==> src/rtl/controle_movimento_elevador_if.sv <==
// Signal bundle between the floor-request memory (master) and the motion/door controller (slave).
// The segurar_porta wire only exists when SEGURAR_PORTA_EN is defined.
interface controle_movimento_elevador_if;
  logic [1:0] proximo_andar;
  logic       pedido_andar_atual;
  logic [1:0] andar_atual;
  logic       movimento_elevador;
  logic       indicador_porta_aberta;
  logic       motor_ligado;
`ifdef SEGURAR_PORTA_EN
  logic       segurar_porta;

  modport master (
    output proximo_andar, pedido_andar_atual, segurar_porta,
    input  andar_atual, movimento_elevador, indicador_porta_aberta, motor_ligado
  );

  modport slave (
    input  proximo_andar, pedido_andar_atual, segurar_porta,
    output andar_atual, movimento_elevador, indicador_porta_aberta, motor_ligado
  );
`else
  modport master (
    output proximo_andar, pedido_andar_atual,
    input  andar_atual, movimento_elevador, indicador_porta_aberta, motor_ligado
  );

  modport slave (
    input  proximo_andar, pedido_andar_atual,
    output andar_atual, movimento_elevador, indicador_porta_aberta, motor_ligado
  );
`endif
endinterface

==> src/rtl/controle_movimento_elevador.sv <==
// Elevator motion/door controller fed by the floor-request memory; travel and door dwell are counter timed.
// Optional door-hold button enabled by defining SEGURAR_PORTA_EN.
module controle_movimento_elevador #(
  parameter int unsigned CICLOS_POR_ANDAR = 4,
  parameter int unsigned CICLOS_PORTA     = 5
) (
  input logic                          clock_in,
  input logic                          reset,
  controle_movimento_elevador_if.slave bus
);

  localparam logic [3:0] ULTIMO_CICLO_ANDAR = 4'(CICLOS_POR_ANDAR - 1);
  localparam logic [3:0] CARGA_PORTA        = 4'(CICLOS_PORTA);
  localparam logic [1:0] ANDAR_TOPO         = 2'd3;

  typedef enum logic [1:0] {
    PARADO,
    MOVENDO,
    CHEGADA,
    PORTA_ABERTA
  } estado_t;

  estado_t    state_q, state_d;
  logic [1:0] andar_q, andar_d;
  logic       dir_q, dir_d;
  logic       porta_q, porta_d;
  logic       motor_q, motor_d;
  logic [3:0] cnt_viagem_q, cnt_viagem_d;
  logic [3:0] cnt_porta_q, cnt_porta_d;
  logic       segurar;

`ifdef SEGURAR_PORTA_EN
  assign segurar = bus.segurar_porta;
`else
  assign segurar = 1'b0;
`endif

  always_ff @(posedge clock_in or posedge reset) begin
    if (reset) begin
      state_q      <= PARADO;
      andar_q      <= 2'd0;
      dir_q        <= 1'b1;
      porta_q      <= 1'b0;
      motor_q      <= 1'b0;
      cnt_viagem_q <= 4'd0;
      cnt_porta_q  <= 4'd0;
    end else begin
      state_q      <= state_d;
      andar_q      <= andar_d;
      dir_q        <= dir_d;
      porta_q      <= porta_d;
      motor_q      <= motor_d;
      cnt_viagem_q <= cnt_viagem_d;
      cnt_porta_q  <= cnt_porta_d;
    end
  end

  always_comb begin
    state_d      = state_q;
    andar_d      = andar_q;
    dir_d        = dir_q;
    cnt_viagem_d = cnt_viagem_q;
    cnt_porta_d  = cnt_porta_q;

    case (state_q)
      // CHEGADA shares PARADO's decision: a pending local request beats departure, and
      // a target equal to the current floor falls through to PARADO.
      PARADO, CHEGADA: begin
        cnt_viagem_d = 4'd0;
        if (bus.pedido_andar_atual) begin
          state_d     = PORTA_ABERTA;
          cnt_porta_d = CARGA_PORTA;
        end else if ((bus.proximo_andar > andar_q) && (andar_q != ANDAR_TOPO)) begin
          state_d = MOVENDO;
          dir_d   = 1'b1;
        end else if ((bus.proximo_andar < andar_q) && (andar_q != 2'd0)) begin
          state_d = MOVENDO;
          dir_d   = 1'b0;
        end else begin
          state_d = PARADO;
        end
      end

      MOVENDO: begin
        if (cnt_viagem_q >= ULTIMO_CICLO_ANDAR) begin
          cnt_viagem_d = 4'd0;
          state_d      = CHEGADA;
          if (dir_q && (andar_q != ANDAR_TOPO)) begin
            andar_d = andar_q + 2'd1;
          end else if (!dir_q && (andar_q != 2'd0)) begin
            andar_d = andar_q - 2'd1;
          end
        end else begin
          cnt_viagem_d = cnt_viagem_q + 4'd1;
        end
      end

      PORTA_ABERTA: begin
        if (segurar) begin
          cnt_porta_d = CARGA_PORTA;
        end else if (cnt_porta_q <= 4'd1) begin
          cnt_porta_d = 4'd0;
          state_d     = PARADO;
        end else begin
          cnt_porta_d = cnt_porta_q - 4'd1;
        end
      end

      default: state_d = PARADO;
    endcase

    motor_d = (state_d == MOVENDO);
    porta_d = (state_d == PORTA_ABERTA);
  end

  assign bus.andar_atual            = andar_q;
  assign bus.movimento_elevador     = dir_q;
  assign bus.indicador_porta_aberta = porta_q;
  assign bus.motor_ligado           = motor_q;

endmodule
==> src/flat_wrapper.sv <==
// flat-port wrapper written by rule: the top's interface ports become plain ports
module controle_movimento_elevador_flat 
#(
  parameter int unsigned CICLOS_POR_ANDAR = 4,
  parameter int unsigned CICLOS_PORTA     = 5
)
  (clock_in, reset, bus_proximo_andar, bus_pedido_andar_atual, bus_andar_atual, bus_movimento_elevador, bus_indicador_porta_aberta, bus_motor_ligado);
  controle_movimento_elevador_if bus_i ();
  input logic clock_in;
  input logic reset;
  input wire logic [$bits(bus_i.proximo_andar)-1:0] bus_proximo_andar;
  input wire logic [$bits(bus_i.pedido_andar_atual)-1:0] bus_pedido_andar_atual;
  output wire logic [$bits(bus_i.andar_atual)-1:0] bus_andar_atual;
  output wire logic [$bits(bus_i.movimento_elevador)-1:0] bus_movimento_elevador;
  output wire logic [$bits(bus_i.indicador_porta_aberta)-1:0] bus_indicador_porta_aberta;
  output wire logic [$bits(bus_i.motor_ligado)-1:0] bus_motor_ligado;
  assign bus_i.proximo_andar = bus_proximo_andar;
  assign bus_i.pedido_andar_atual = bus_pedido_andar_atual;
  assign bus_andar_atual = bus_i.andar_atual;
  assign bus_movimento_elevador = bus_i.movimento_elevador;
  assign bus_indicador_porta_aberta = bus_i.indicador_porta_aberta;
  assign bus_motor_ligado = bus_i.motor_ligado;
  controle_movimento_elevador #(.CICLOS_POR_ANDAR(CICLOS_POR_ANDAR), .CICLOS_PORTA(CICLOS_PORTA)) u_core (.clock_in(clock_in), .reset(reset), .bus(bus_i));
endmodule
==> config.mk <==
export PLATFORM = ihp-sg13g2
export DESIGN_NAME = controle_movimento_elevador_flat
export DESIGN_NICKNAME = d
export VERILOG_FILES = /design/src/rtl/controle_movimento_elevador_if.sv /design/src/rtl/controle_movimento_elevador.sv /design/src/flat_wrapper.sv
export SDC_FILE = /design/constraint.sdc
export NUM_CORES = 1
export LEC_CHECK = 0
export ABC_AREA = 1
export BUFFER_PORTS_ARGS = -buffer_cell sg13g2_buf_2
export CORE_AREA = 24 24 87 90
export DETAILED_ROUTE_END_ITERATION = 7
export DIE_AREA = 0 0 111 114
export PLACE_DENSITY_LB_ADDON = 0.08
export SYNTH_ARGS = -nofsm -noshare
export SYNTH_HDL_FRONTEND = slang
export SYNTH_SLANG_ARGS = --single-unit
==> constraint.sdc <==
create_clock -name clock_in -period 1 [get_ports clock_in]
set_input_delay 0.25 -clock clock_in [delete_from_list [all_inputs] [get_ports clock_in]]
set_output_delay 0.25 -clock clock_in [all_outputs]
set_load 0.01 [all_outputs]
==> reports/qor.yml, run 1 <==
status:
  status: "finished, final reports clean"
routing:
  dr.pass1.iters: 4
  vias: 513
  wl_metal4_um: 3
  drt-initial-drc-count: 37
  routedLengthmetal2_um: 946
  wl_per_cell_um: 19.2
  drcViolationCount: 0
  via_per_inst: 5.29
  wl_mm: 1.87
  metal3WireLength_um: 910
  final_antenna_net_count: 0
floorplanning:
  rows: 16
  num_io_pins: 10
  die_h_um: 114
  initial_utilization_pct: 32.2
  tap-cell-count: 0
  coreArea_um2: 3800
  die_w_um: 111
  die_area_um2: 12700
placement:
  portBuffers: 9
  dp.cells: 93
  routabilityCongestion: 0.468
  hpwl_mm: 1.49
critical_path:
  ff2ff_setup_slack_ns: 0.23
  crit_required_ns: 0.75
  critPathKind: "reg2out"
  crit_start: "u_core.bus.movimento_elevador$_DFFE_PP1P_"
  cp_top_family: "flip-flops"
  rr_startpoint: "u_core.bus.andar_atual[0]$_DFFE_PP0P_"
  crit_path_end_kind: "output pin"
  path_max_fanout: 4
  worstPathArrival_ns: 0.56
  crit_cells: 2
  crit_chain: "inv_1 -> buf_2"
  cp_num_buf_inv: 2
  worst_r2r_path_depth: 7
  slowest_delay_ns: 0.24
  r2r_end: "u_core.bus.motor_ligado$_DFF_PP0_"
  critPathLaunchType: "flip-flop"
  slowest_stage: "dfrbpq_1"
  crit_end: "bus_movimento_elevador"
synthesis:
  syn-instance-count: 83
  ys_top_cells_by_area: "dfrbpq_1 52%, nand2_1 9.5%, inv_1 6.2%"
  synth_fp_nets: 88
  synth_cell_type_count: 16
  netlist_area_um2: 1220
  yosys_warnings: 1
  synth_top_area_share_pct: 52.0
  ys_seq_elements: 13
  synth-main-ff-cell: "dfrbpq_1"
  yosysTopAreaCell: "dfrbpq_1"
  synth_common_cells: "16 x nand2_1, 14 x inv_1, 13 x dfrbpq_1"
  synth_most_common_cell: "nand2_1"
  ys_seq_area_share_pct: 52.0
  syn_avg_cell_area_um2: 14.8
cts:
  cts.sinks: 13
  hold_buffers: 0
  cts_root_buffer: "buf_2"
  cts_made_buffers: 3
  cts_max_path_buffers: 2
  cts_resized: 0
  cts_setup_buffers: 0
  htreeDepth: 1
  clock_latency_ns: 0.18
  cts_tree: "done"
  path_clk_slew_ns: 0.08
power:
  clkPwrFrac_pct: 9.0
  power_mw: 1.89
  p_sw_share_pct: 30.1
  seq_power_share_pct: 58.7
  internal_power_mw: 1.32
  p_leak_nw: 158
  peakVddDrop_mv: 11.5
  p_comb_share_pct: 32.3
  switchingPower_uw: 569
  power_density_nw_per_um2: 1390
global_route:
  use_metal4_pct: 0
  grt_max_degree: 9
  gr-total-overflow: 0
  grtUsageTotal_pct: 2.31
  metal2_usage_pct: 4.94
  grt_busiest_layer: "Metal2"
  metal3_usage_pct: 4.35
  grt_first_pass_wirelength_mm: 3.11
  first_global_vias: 528
  antenna_found_initial: 0
timing:
  worst_pin_slew_ns: 0.177
  post-route-period-util_pct: 81.1
  drv_fanout: 0
  timing.setup.tns_ns: 0
  fin_crit_ns: 0.811
  drv_slew: 0
  final_hold_viol_count: 0
  setup_viol: 0
  fmax_ghz: 1.23
  slew_headroom_pct: 92.9
  rsz0062_at_grt: "no"
  fin_skew_ns: 0.00962
job:
  drv_cap: 0
min_path:
  hold_class: "in2reg"
finish:
  drive_above_1_share_pct: 30.9
  layout.nets: 103
  diodes: 0
  fin_cells: 97
  synthToLayoutAreaGrowth_pct: 11.3
-- worst min-delay path, delay by kind of cell --
family / cells / cell delay (ns)
and+or+nand+nor: 2 / 0.11
buffers and inverters: 1 / 0.07
-- worst min path at each step --
| stage | from | depth (start not counted) | endpoint | slack (ns) |
|---|---|---|---|---|
| 6_report | bus_pedido_andar_atual | 3 | u_core.bus.indicador_porta_aberta$_DFF_PP0_ | 0.28 |
| 5_1_grt | bus_pedido_andar_atual | 3 | u_core.bus.indicador_porta_aberta$_DFF_PP0_ | 0.27 |
| 4_1_cts | bus_pedido_andar_atual | 3 | u_core.bus.indicador_porta_aberta$_DFF_PP0_ | 0.27 |
| 3_5_place_dp | u_core.cnt_porta_q[3]$_DFFE_PP0P_ | 2 | u_core.cnt_porta_q[3]$_DFFE_PP0P_ | 0.28 |
| 3_3_place_gp | u_core.cnt_porta_q[3]$_DFFE_PP0P_ | 2 | u_core.cnt_porta_q[3]$_DFFE_PP0P_ | 0.29 |
| 2_1_floorplan | u_core.cnt_porta_q[3]$_DFFE_PP0P_ | 2 | u_core.cnt_porta_q[3]$_DFFE_PP0P_ | 0.27 |
-- flip-flops by register name (all words and copies together), names as in the netlist --
register / flops
u_core.bus.andar_atual: 2
u_core.bus.movimento_elevador: 1
u_core.state_q: 2
u_core.cnt_viagem_q: 2
u_core.bus.motor_ligado: 1
u_core.cnt_porta_q: 4
u_core.bus.indicador_porta_aberta: 1
-- stage by stage --
stage	util, %	hold slack [ns]	instance area, µm²	worst slack, ns
floorplan	-	0.266	1220	0.280
finish	35.8	0.275	1360	0.189
detailed placement	35.0	0.283	1330	0.204
global placement	35.0	0.293	1330	0.205
CTS	35.8	0.270	1360	0.173
global route	35.8	0.265	1360	0.120
-- kinds of logic (layout without fill, tap and decap cells) --
| group | count (synthesis) | count (layout) | synth area share (%) |
|---|---|---|---|
| compound gates | 10 | 10 | 8.14 |
| simple gates | 44 | 44 | 32.2 |
| buf+inv | 16 | 30 | 7.70 |
| flops | 13 | 13 | 52.0 |
-- power groups by stage --
stage	sequential [mW]	combinational (mW)	clock, mW
2_1_floorplan	1.12	0.447	0
3_3_place_gp	1.13	0.627	0
3_5_place_dp	1.13	0.618	0
4_1_cts	1.11	0.624	0.178
5_1_grt	1.13	0.697	0.204
6_report	1.11	0.610	0.171
-- layout by cell type, fill, tap and decap left out, types with 2 or more instances in the layout --
cell      synthesis  final
a21oi_1           2      2
a22oi_1           2      2
dfrbpq_1         13     13
o21ai_1           5      5
nand2_1          16     16
buf_2             0     12
inv_1            14     15
nor2b_2           2      2
nor2_1            6      6
nand2_2           7      7
nand2b_1          4      4
nor2_2            4      4
nand3_1           4      4
-- routing by layer --
layer	vias up	share of wire, %
Metal5	-	0.37
Metal4	2	0.16
Metal1	292	-
Metal3	4	49
Metal2	215	51
-- final cells by class --
type                            instances  area [µm²]
Multi-Input combinational cell         54         494
Clock buffer                            3        27.2
Sequential cell                        13         637
Timing Repair Buffer                   10         105
Clock inverter                          1        5.44
Inverter                               16        94.3
Fill cell                             253        2440
(Power assumes the default switching activity.)
==> run 2: changes to the inputs <==
--- a/config.mk
+++ b/config.mk
@@ -5,7 +5,7 @@
 export SDC_FILE = /design/constraint.sdc
 export NUM_CORES = 1
 export LEC_CHECK = 0
-export ABC_AREA = 1
+export ABC_AREA = 0
 export BUFFER_PORTS_ARGS = -buffer_cell sg13g2_buf_2
 export CORE_AREA = 24 24 87 90
 export DETAILED_ROUTE_END_ITERATION = 7
==> constraint.sdc (replaced) <==
create_clock -name clock_in -period 0.82 [get_ports clock_in]
set_input_delay 0.205 -clock clock_in [delete_from_list [all_inputs] [get_ports clock_in]]
set_output_delay 0.205 -clock clock_in [all_outputs]
set_load 0.01 [all_outputs]
==> reports/qor.yml, run 2 <==
status:
  status: "finished, final reports clean"
routing:
  drcViolationCount: 0
  final_antenna_net_count: 0
  wl_mm: 1.77
  vias: 504
  dr.pass1.iters: 3
  wl_per_cell_um: 20.4
  via_per_inst: 5.79
  drt-initial-drc-count: 42
finish:
  layout.nets: 93
  synthToLayoutAreaGrowth_pct: 15.5
  drive_above_1_share_pct: 25.3
  seqCellArea_um2: 644
  mostFrequentLayoutCells: "13 x buf_2, 9 x dfrbpq_1, 7 x o21ai_1, 6 x nor2b_1, 6 x buf_1"
  largest_register_ffs: 4
  fin_cells: 87
  top_register: "u_core.cnt_porta_q"
  final_common_cell: "buf_2"
  diodes: 0
  multi_input_area_um2: 524
  final_area_um2: 1350
  num-fill-cells: 262
synthesis:
  yosys_warnings: 1
  synth_cell_type_count: 24
  ys_seq_area_share_pct: 54.3
  ys_seq_elements: 13
  ys_top_cells_by_area: "dfrbpq_1 54%, o21ai_1 5.4%, nor2b_1 4.6%"
  yosysTopAreaCell: "dfrbpq_1"
  synth-main-ff-cell: "dfrbpq_1"
  syn-instance-count: 67
  synth_common_cells: "13 x dfrbpq_1, 7 x o21ai_1, 6 x nor2b_1"
  synth_fp_nets: 72
  syn_avg_cell_area_um2: 17.5
  synth_most_common_cell: "dfrbpq_1"
  netlist_area_um2: 1170
  synth_top_area_share_pct: 54.3
critical_path:
  worstPathArrival_ns: 0.81
  crit_required_ns: 0.86
  slowest_stage: "dfrbpq_1"
  critPathLaunchType: "flip-flop"
  path_max_fanout: 6
  crit_chain: "nand2_2 -> buf_1 -> or3_2 -> o21ai_1"
  slowest_delay_ns: 0.23
  critPathKind: "reg2reg"
  crit_path_end_kind: "flip-flop"
timing:
  setup_slack_ns: 0.0543
  worst_pin_slew_ns: 0.172
  final_hold_viol_count: 0
  drv_slew: 0
  drv_fanout: 0
  timing.setup.tns_ns: 0
  fin_crit_ns: 0.766
  slew_headroom_pct: 93.1
  post-route-period-util_pct: 93.4
  fin_skew_ns: 0.00212
  setup_viol: 0
  fmax_ghz: 1.31
  rsz0062_at_grt: "no"
placement:
  hpwl_mm: 1.43
  routabilityCongestion: 0.479
  portBuffers: 9
  dp.cells: 83
  dpl_cell_area_um2: 1310
  pre_cts_slack_ns: 0.0536
cts:
  cts.sinks: 13
  cts_made_buffers: 3
  clock_latency_ns: 0.17
  cts_root_buffer: "buf_2"
  cts_tree: "done"
  cts_max_path_buffers: 2
  hold_buffers: 0
  htreeDepth: 1
  cts_setup_buffers: 0
  path_clk_slew_ns: 0.07
floorplanning:
  die_w_um: 111
  die_area_um2: 12700
  num_io_pins: 10
  die_h_um: 114
  tap-cell-count: 0
  initial_utilization_pct: 30.8
  rows: 16
  coreArea_um2: 3800
job:
  drv_cap: 0
power:
  power_density_nw_per_um2: 1670
  p_leak_nw: 156
  peakVddDrop_mv: 8.05
global_route:
  gr-total-overflow: 0
  grtUsageTotal_pct: 2.24
  grt_max_degree: 9
  antenna_found_initial: 0
  first_global_vias: 516
  grt_first_pass_wirelength_mm: 3.03
min_path:
  hold_class: "in2reg"
==> run 2: cell count changes after synthesis, moves of 4 or more <==
cell     delta
nand2_1    -11
nor2_2      -4
inv_1      -11
nor2b_1     +6
nand2_2     -6
==> run 2: power by group <==
group	internal, mW	switching (mW)	total [mW]
combinational	0.388	0.302	0.690
clock	0.0770	0.117	0.194
sequential	1.21	0.161	1.37
==> run 2: layout make-up <==
class,instances,share of cell area (%)
clock inverters,1,0.402
multi-input cells,51,38.7
flip-flops and latches,13,47.6
repair buffers,16,9.92
inverters,3,1.34
clock buffers,3,2.01
==> run 2: cells by family after synthesis <==
group                     share of synthesized area, %
AOI/OAI and AO/OA                                 7.74
xor gates and xnor gates                          3.72
buffers and inverters                             1.39
DFF                                               54.3
muxes                                             3.10
and+or+nand+nor                                   29.7
==> run 2: metal layers <==
layer | share of wire, % | GRT usage (%) | wire (µm)
Metal4 | 0 | 0 | 0
Metal3 | 47 | 3.95 | 835
Metal5 | 0 | 0 | 0
Metal2 | 53 | 5.17 | 935
==> run 2: repair_timing <==
item                                    4_1_cts  5_1_grt
endpoints found under the hold margin         0        0
resized for setup                             0        6
endpoints found under the setup margin        0        8
==> run 2: path summary, 6_finish.rpt <==
kind                       slack (ns)  cells past startpoint                              start                                           to
max in group asynchronous        0.39                      3                              reset           u_core.cnt_viagem_q[1]$_DFFE_PP0P_
setup reg to reg                 0.05                      4        u_core.state_q[1]$_DFF_PP0_            u_core.cnt_porta_q[1]$_DFFE_PP0P_
hold / removal                   0.29                      3             bus_pedido_andar_atual  u_core.bus.indicador_porta_aberta$_DFF_PP0_
setup / recovery                 0.05                      4        u_core.state_q[1]$_DFF_PP0_            u_core.cnt_porta_q[1]$_DFFE_PP0P_
hold reg to reg                  0.31                      2  u_core.cnt_porta_q[3]$_DFFE_PP0P_            u_core.cnt_porta_q[3]$_DFFE_PP0P_
min in group asynchronous        0.40                      3                              reset                  u_core.state_q[1]$_DFF_PP0_
==> run 2: critical path, delay by kind of cell (launching register included) <==
family / cells / cell delay (ns)
buffers and inverters: 1 / 0.11
AO/OA/AOI/OAI: 1 / 0.04
AND/OR/NAND/NOR: 2 / 0.26
flip-flops: 1 / 0.23
==> run 2: through the flow <==
stage          util [%]  power (mW)  hold slack (ns)
3_3_place_gp       34.4        2.08            0.293
2_1_floorplan         -        1.82            0.269
5_1_grt            35.6        2.43            0.278
6_report           35.6        2.26            0.290
3_5_place_dp       34.4        2.06            0.294
4_1_cts            35.2        2.26            0.281
==> run 3: changes to the inputs <==
--- a/config.mk
+++ b/config.mk
@@ -5,9 +5,10 @@
 export SDC_FILE = /design/constraint.sdc
 export NUM_CORES = 1
 export LEC_CHECK = 0
-export ABC_AREA = 0
+export ABC_AREA = 1
 export BUFFER_PORTS_ARGS = -buffer_cell sg13g2_buf_2
 export CORE_AREA = 24 24 87 90
+export CTS_BUF_LIST = sg13g2_buf_8
 export DETAILED_ROUTE_END_ITERATION = 7
 export DIE_AREA = 0 0 111 114
 export PLACE_DENSITY_LB_ADDON = 0.08
==> reports/qor.yml, run 3 (synthesis results as in run 1) <==
critical_path:
  crit_path_end_kind: "flip-flop"
  slowest_stage: "nor3_2"
  critPathLaunchType: "flip-flop"
  cp_top_family: "simple AND/OR/NAND/NOR gates"
  cp_num_buf_inv: 0
  rr_startpoint: "u_core.cnt_viagem_q[0]$_DFFE_PP0P_"
  path_max_fanout: 5
  worstPathArrival_ns: 0.75
  crit_chain: "nand2_2 -> nor3_2 -> nand3_1 -> o21ai_1"
  r2r_end: "u_core.bus.andar_atual[0]$_DFFE_PP0P_"
  ff2ff_setup_slack_ns: 0.07
  critPathKind: "reg2reg"
  worst_r2r_path_depth: 4
  crit_required_ns: 0.82
  slowest_delay_ns: 0.20
routing:
  vias: 507
  via_per_inst: 5.02
  final_antenna_net_count: 0
  wl_per_cell_um: 18.5
  wl_mm: 1.87
  metal3WireLength_um: 876
  drt-initial-drc-count: 15
  wl_metal4_um: 8
  drcViolationCount: 0
  routedLengthmetal2_um: 981
  dr.pass1.iters: 3
timing:
  rsz0062_at_grt: "no"
  drv_slew: 0
  fin_skew_ns: 0.000225
  fmax_ghz: 1.34
  fin_crit_ns: 0.747
  drv_fanout: 0
  final_hold_viol_count: 0
  post-route-period-util_pct: 91.1
  worst_pin_slew_ns: 0.203
  slew_headroom_pct: 91.9
  timing.setup.tns_ns: 0
  setup_viol: 0
finish:
  mostFrequentLayoutCells: "16 x nand2_1, 15 x inv_1, 10 x buf_2, 10 x dfrbpq_1, 7 x nand2_2"
  final_area_um2: 1430
  diodes: 0
  fin_util_pct: 37.5
  drive_above_1_share_pct: 32.7
  top_register: "u_core.cnt_porta_q"
  final_common_cell: "nand2_1"
  fin_cells: 101
  num-fill-cells: 252
  layout.nets: 107
  synthToLayoutAreaGrowth_pct: 16.4
  largest_register_ffs: 4
cts:
  cts_tree: "done"
  htreeDepth: 1
  cts_max_path_buffers: 2
  path_clk_slew_ns: 0.03
  cts.sinks: 13
  clock_latency_ns: 0.13
  cts_root_buffer: "buf_8"
  cts_made_buffers: 3
min_path:
  hold_end: "u_core.cnt_porta_q[3]$_DFFE_PP0P_"
  hold_class: "reg2reg"
  hp-start: "u_core.cnt_porta_q[3]$_DFFE_PP0P_"
  whs_path_depth: 2
global_route:
  grtUsageTotal_pct: 2.24
  antenna_found_initial: 0
  grt_first_pass_wirelength_mm: 3.00
  first_global_vias: 546
  gr-total-overflow: 0
  grt_max_degree: 9
placement:
  routabilityCongestion: 0.469
  portBuffers: 9
  dpl_cell_area_um2: 1330
  hpwl_mm: 1.55
  dp.cells: 95
power:
  p_comb_share_pct: 29.9
  p_sw_share_pct: 28.1
  seq_power_share_pct: 53.6
  internal_power_mw: 1.84
  clkPwrFrac_pct: 16.5
  power_density_nw_per_um2: 1800
  switchingPower_uw: 719
  p_leak_nw: 155
  peakVddDrop_mv: 8.09
job:
  drv_cap: 0
floorplanning:
  coreArea_um2: 3800
  die_h_um: 114
  rows: 16
  die_w_um: 111
  num_io_pins: 10
  initial_utilization_pct: 32.2
  tap-cell-count: 0
  die_area_um2: 12700
status:
  status: "finished, final reports clean"
-- run 3: what timing repair did --
action,4_1_cts,5_1_grt
setup buffers,0,2
hold buffers,0,0
setup endpoints to repair,0,4
gates resized for setup,0,3
-- run 3: cell type report --
cell class                 instances  area (µm²)  share of cell area (%)
clock buffer                       3        70.8                    4.96
clock inverter                     1        5.44                   0.382
multi-input combinational         54         494                    34.6
inverter                          16        94.3                    6.62
timing repair buffer              14         120                    8.40
sequential                        13         642                    45.0
-- run 3: per-layer routing --
layer / share of wire [%] / GRT usage, %
Metal3: 47 / 3.92
Metal5: 0 / 0
Metal4: 0.43 / 0
Metal2: 53 / 5.17
-- run 3: how the worst max path moves through the flow --
stage	startpoint	slack [ns]	depth (start not counted)	end
after floorplan	u_core.bus.andar_atual[0]$_DFFE_PP0P_	0.10	7	u_core.state_q[0]$_DFF_PP0_
after global placement	u_core.state_q[0]$_DFF_PP0_	0.07	4	u_core.bus.andar_atual[1]$_DFFE_PP0P_
after detailed placement	u_core.state_q[0]$_DFF_PP0_	0.05	4	u_core.bus.andar_atual[1]$_DFFE_PP0P_
after CTS	u_core.state_q[0]$_DFF_PP0_	0.04	4	u_core.bus.andar_atual[1]$_DFFE_PP0P_
after global routing	u_core.bus.andar_atual[0]$_DFFE_PP0P_	0.001	7	u_core.state_q[0]$_DFF_PP0_
final	u_core.cnt_viagem_q[0]$_DFFE_PP0P_	0.07	4	u_core.bus.andar_atual[0]$_DFFE_PP0P_
-- run 3: stage by stage --
stage,setup slack [ns],hold slack (ns),power (mW)
after floorplan,0.100,0.266,1.91
after global placement,0.0660,0.283,2.14
after detailed placement,0.0503,0.283,2.14
after CTS,0.0425,0.291,2.57
after global routing,0.00112,0.300,2.73
final,0.0726,0.286,2.56
-- run 3: worst min-delay path: cells and delay by family (launching register included) --
family	cells	cell delay, ns
buffers and inverters	1	0.05
DFF	1	0.17
and+or+nand+nor	1	0.04
-- run 3: power by group through the flow --
| stage | Combinational, mW | Sequential, mW | Clock, mW |
|---|---|---|---|
| 2_1_floorplan | 0.545 | 1.36 | 0 |
| 3_3_place_gp | 0.768 | 1.38 | 0 |
| 3_5_place_dp | 0.768 | 1.38 | 0 |
| 4_1_cts | 0.768 | 1.37 | 0.436 |
| 5_1_grt | 0.869 | 1.40 | 0.460 |
| 6_report | 0.765 | 1.37 | 0.424 |
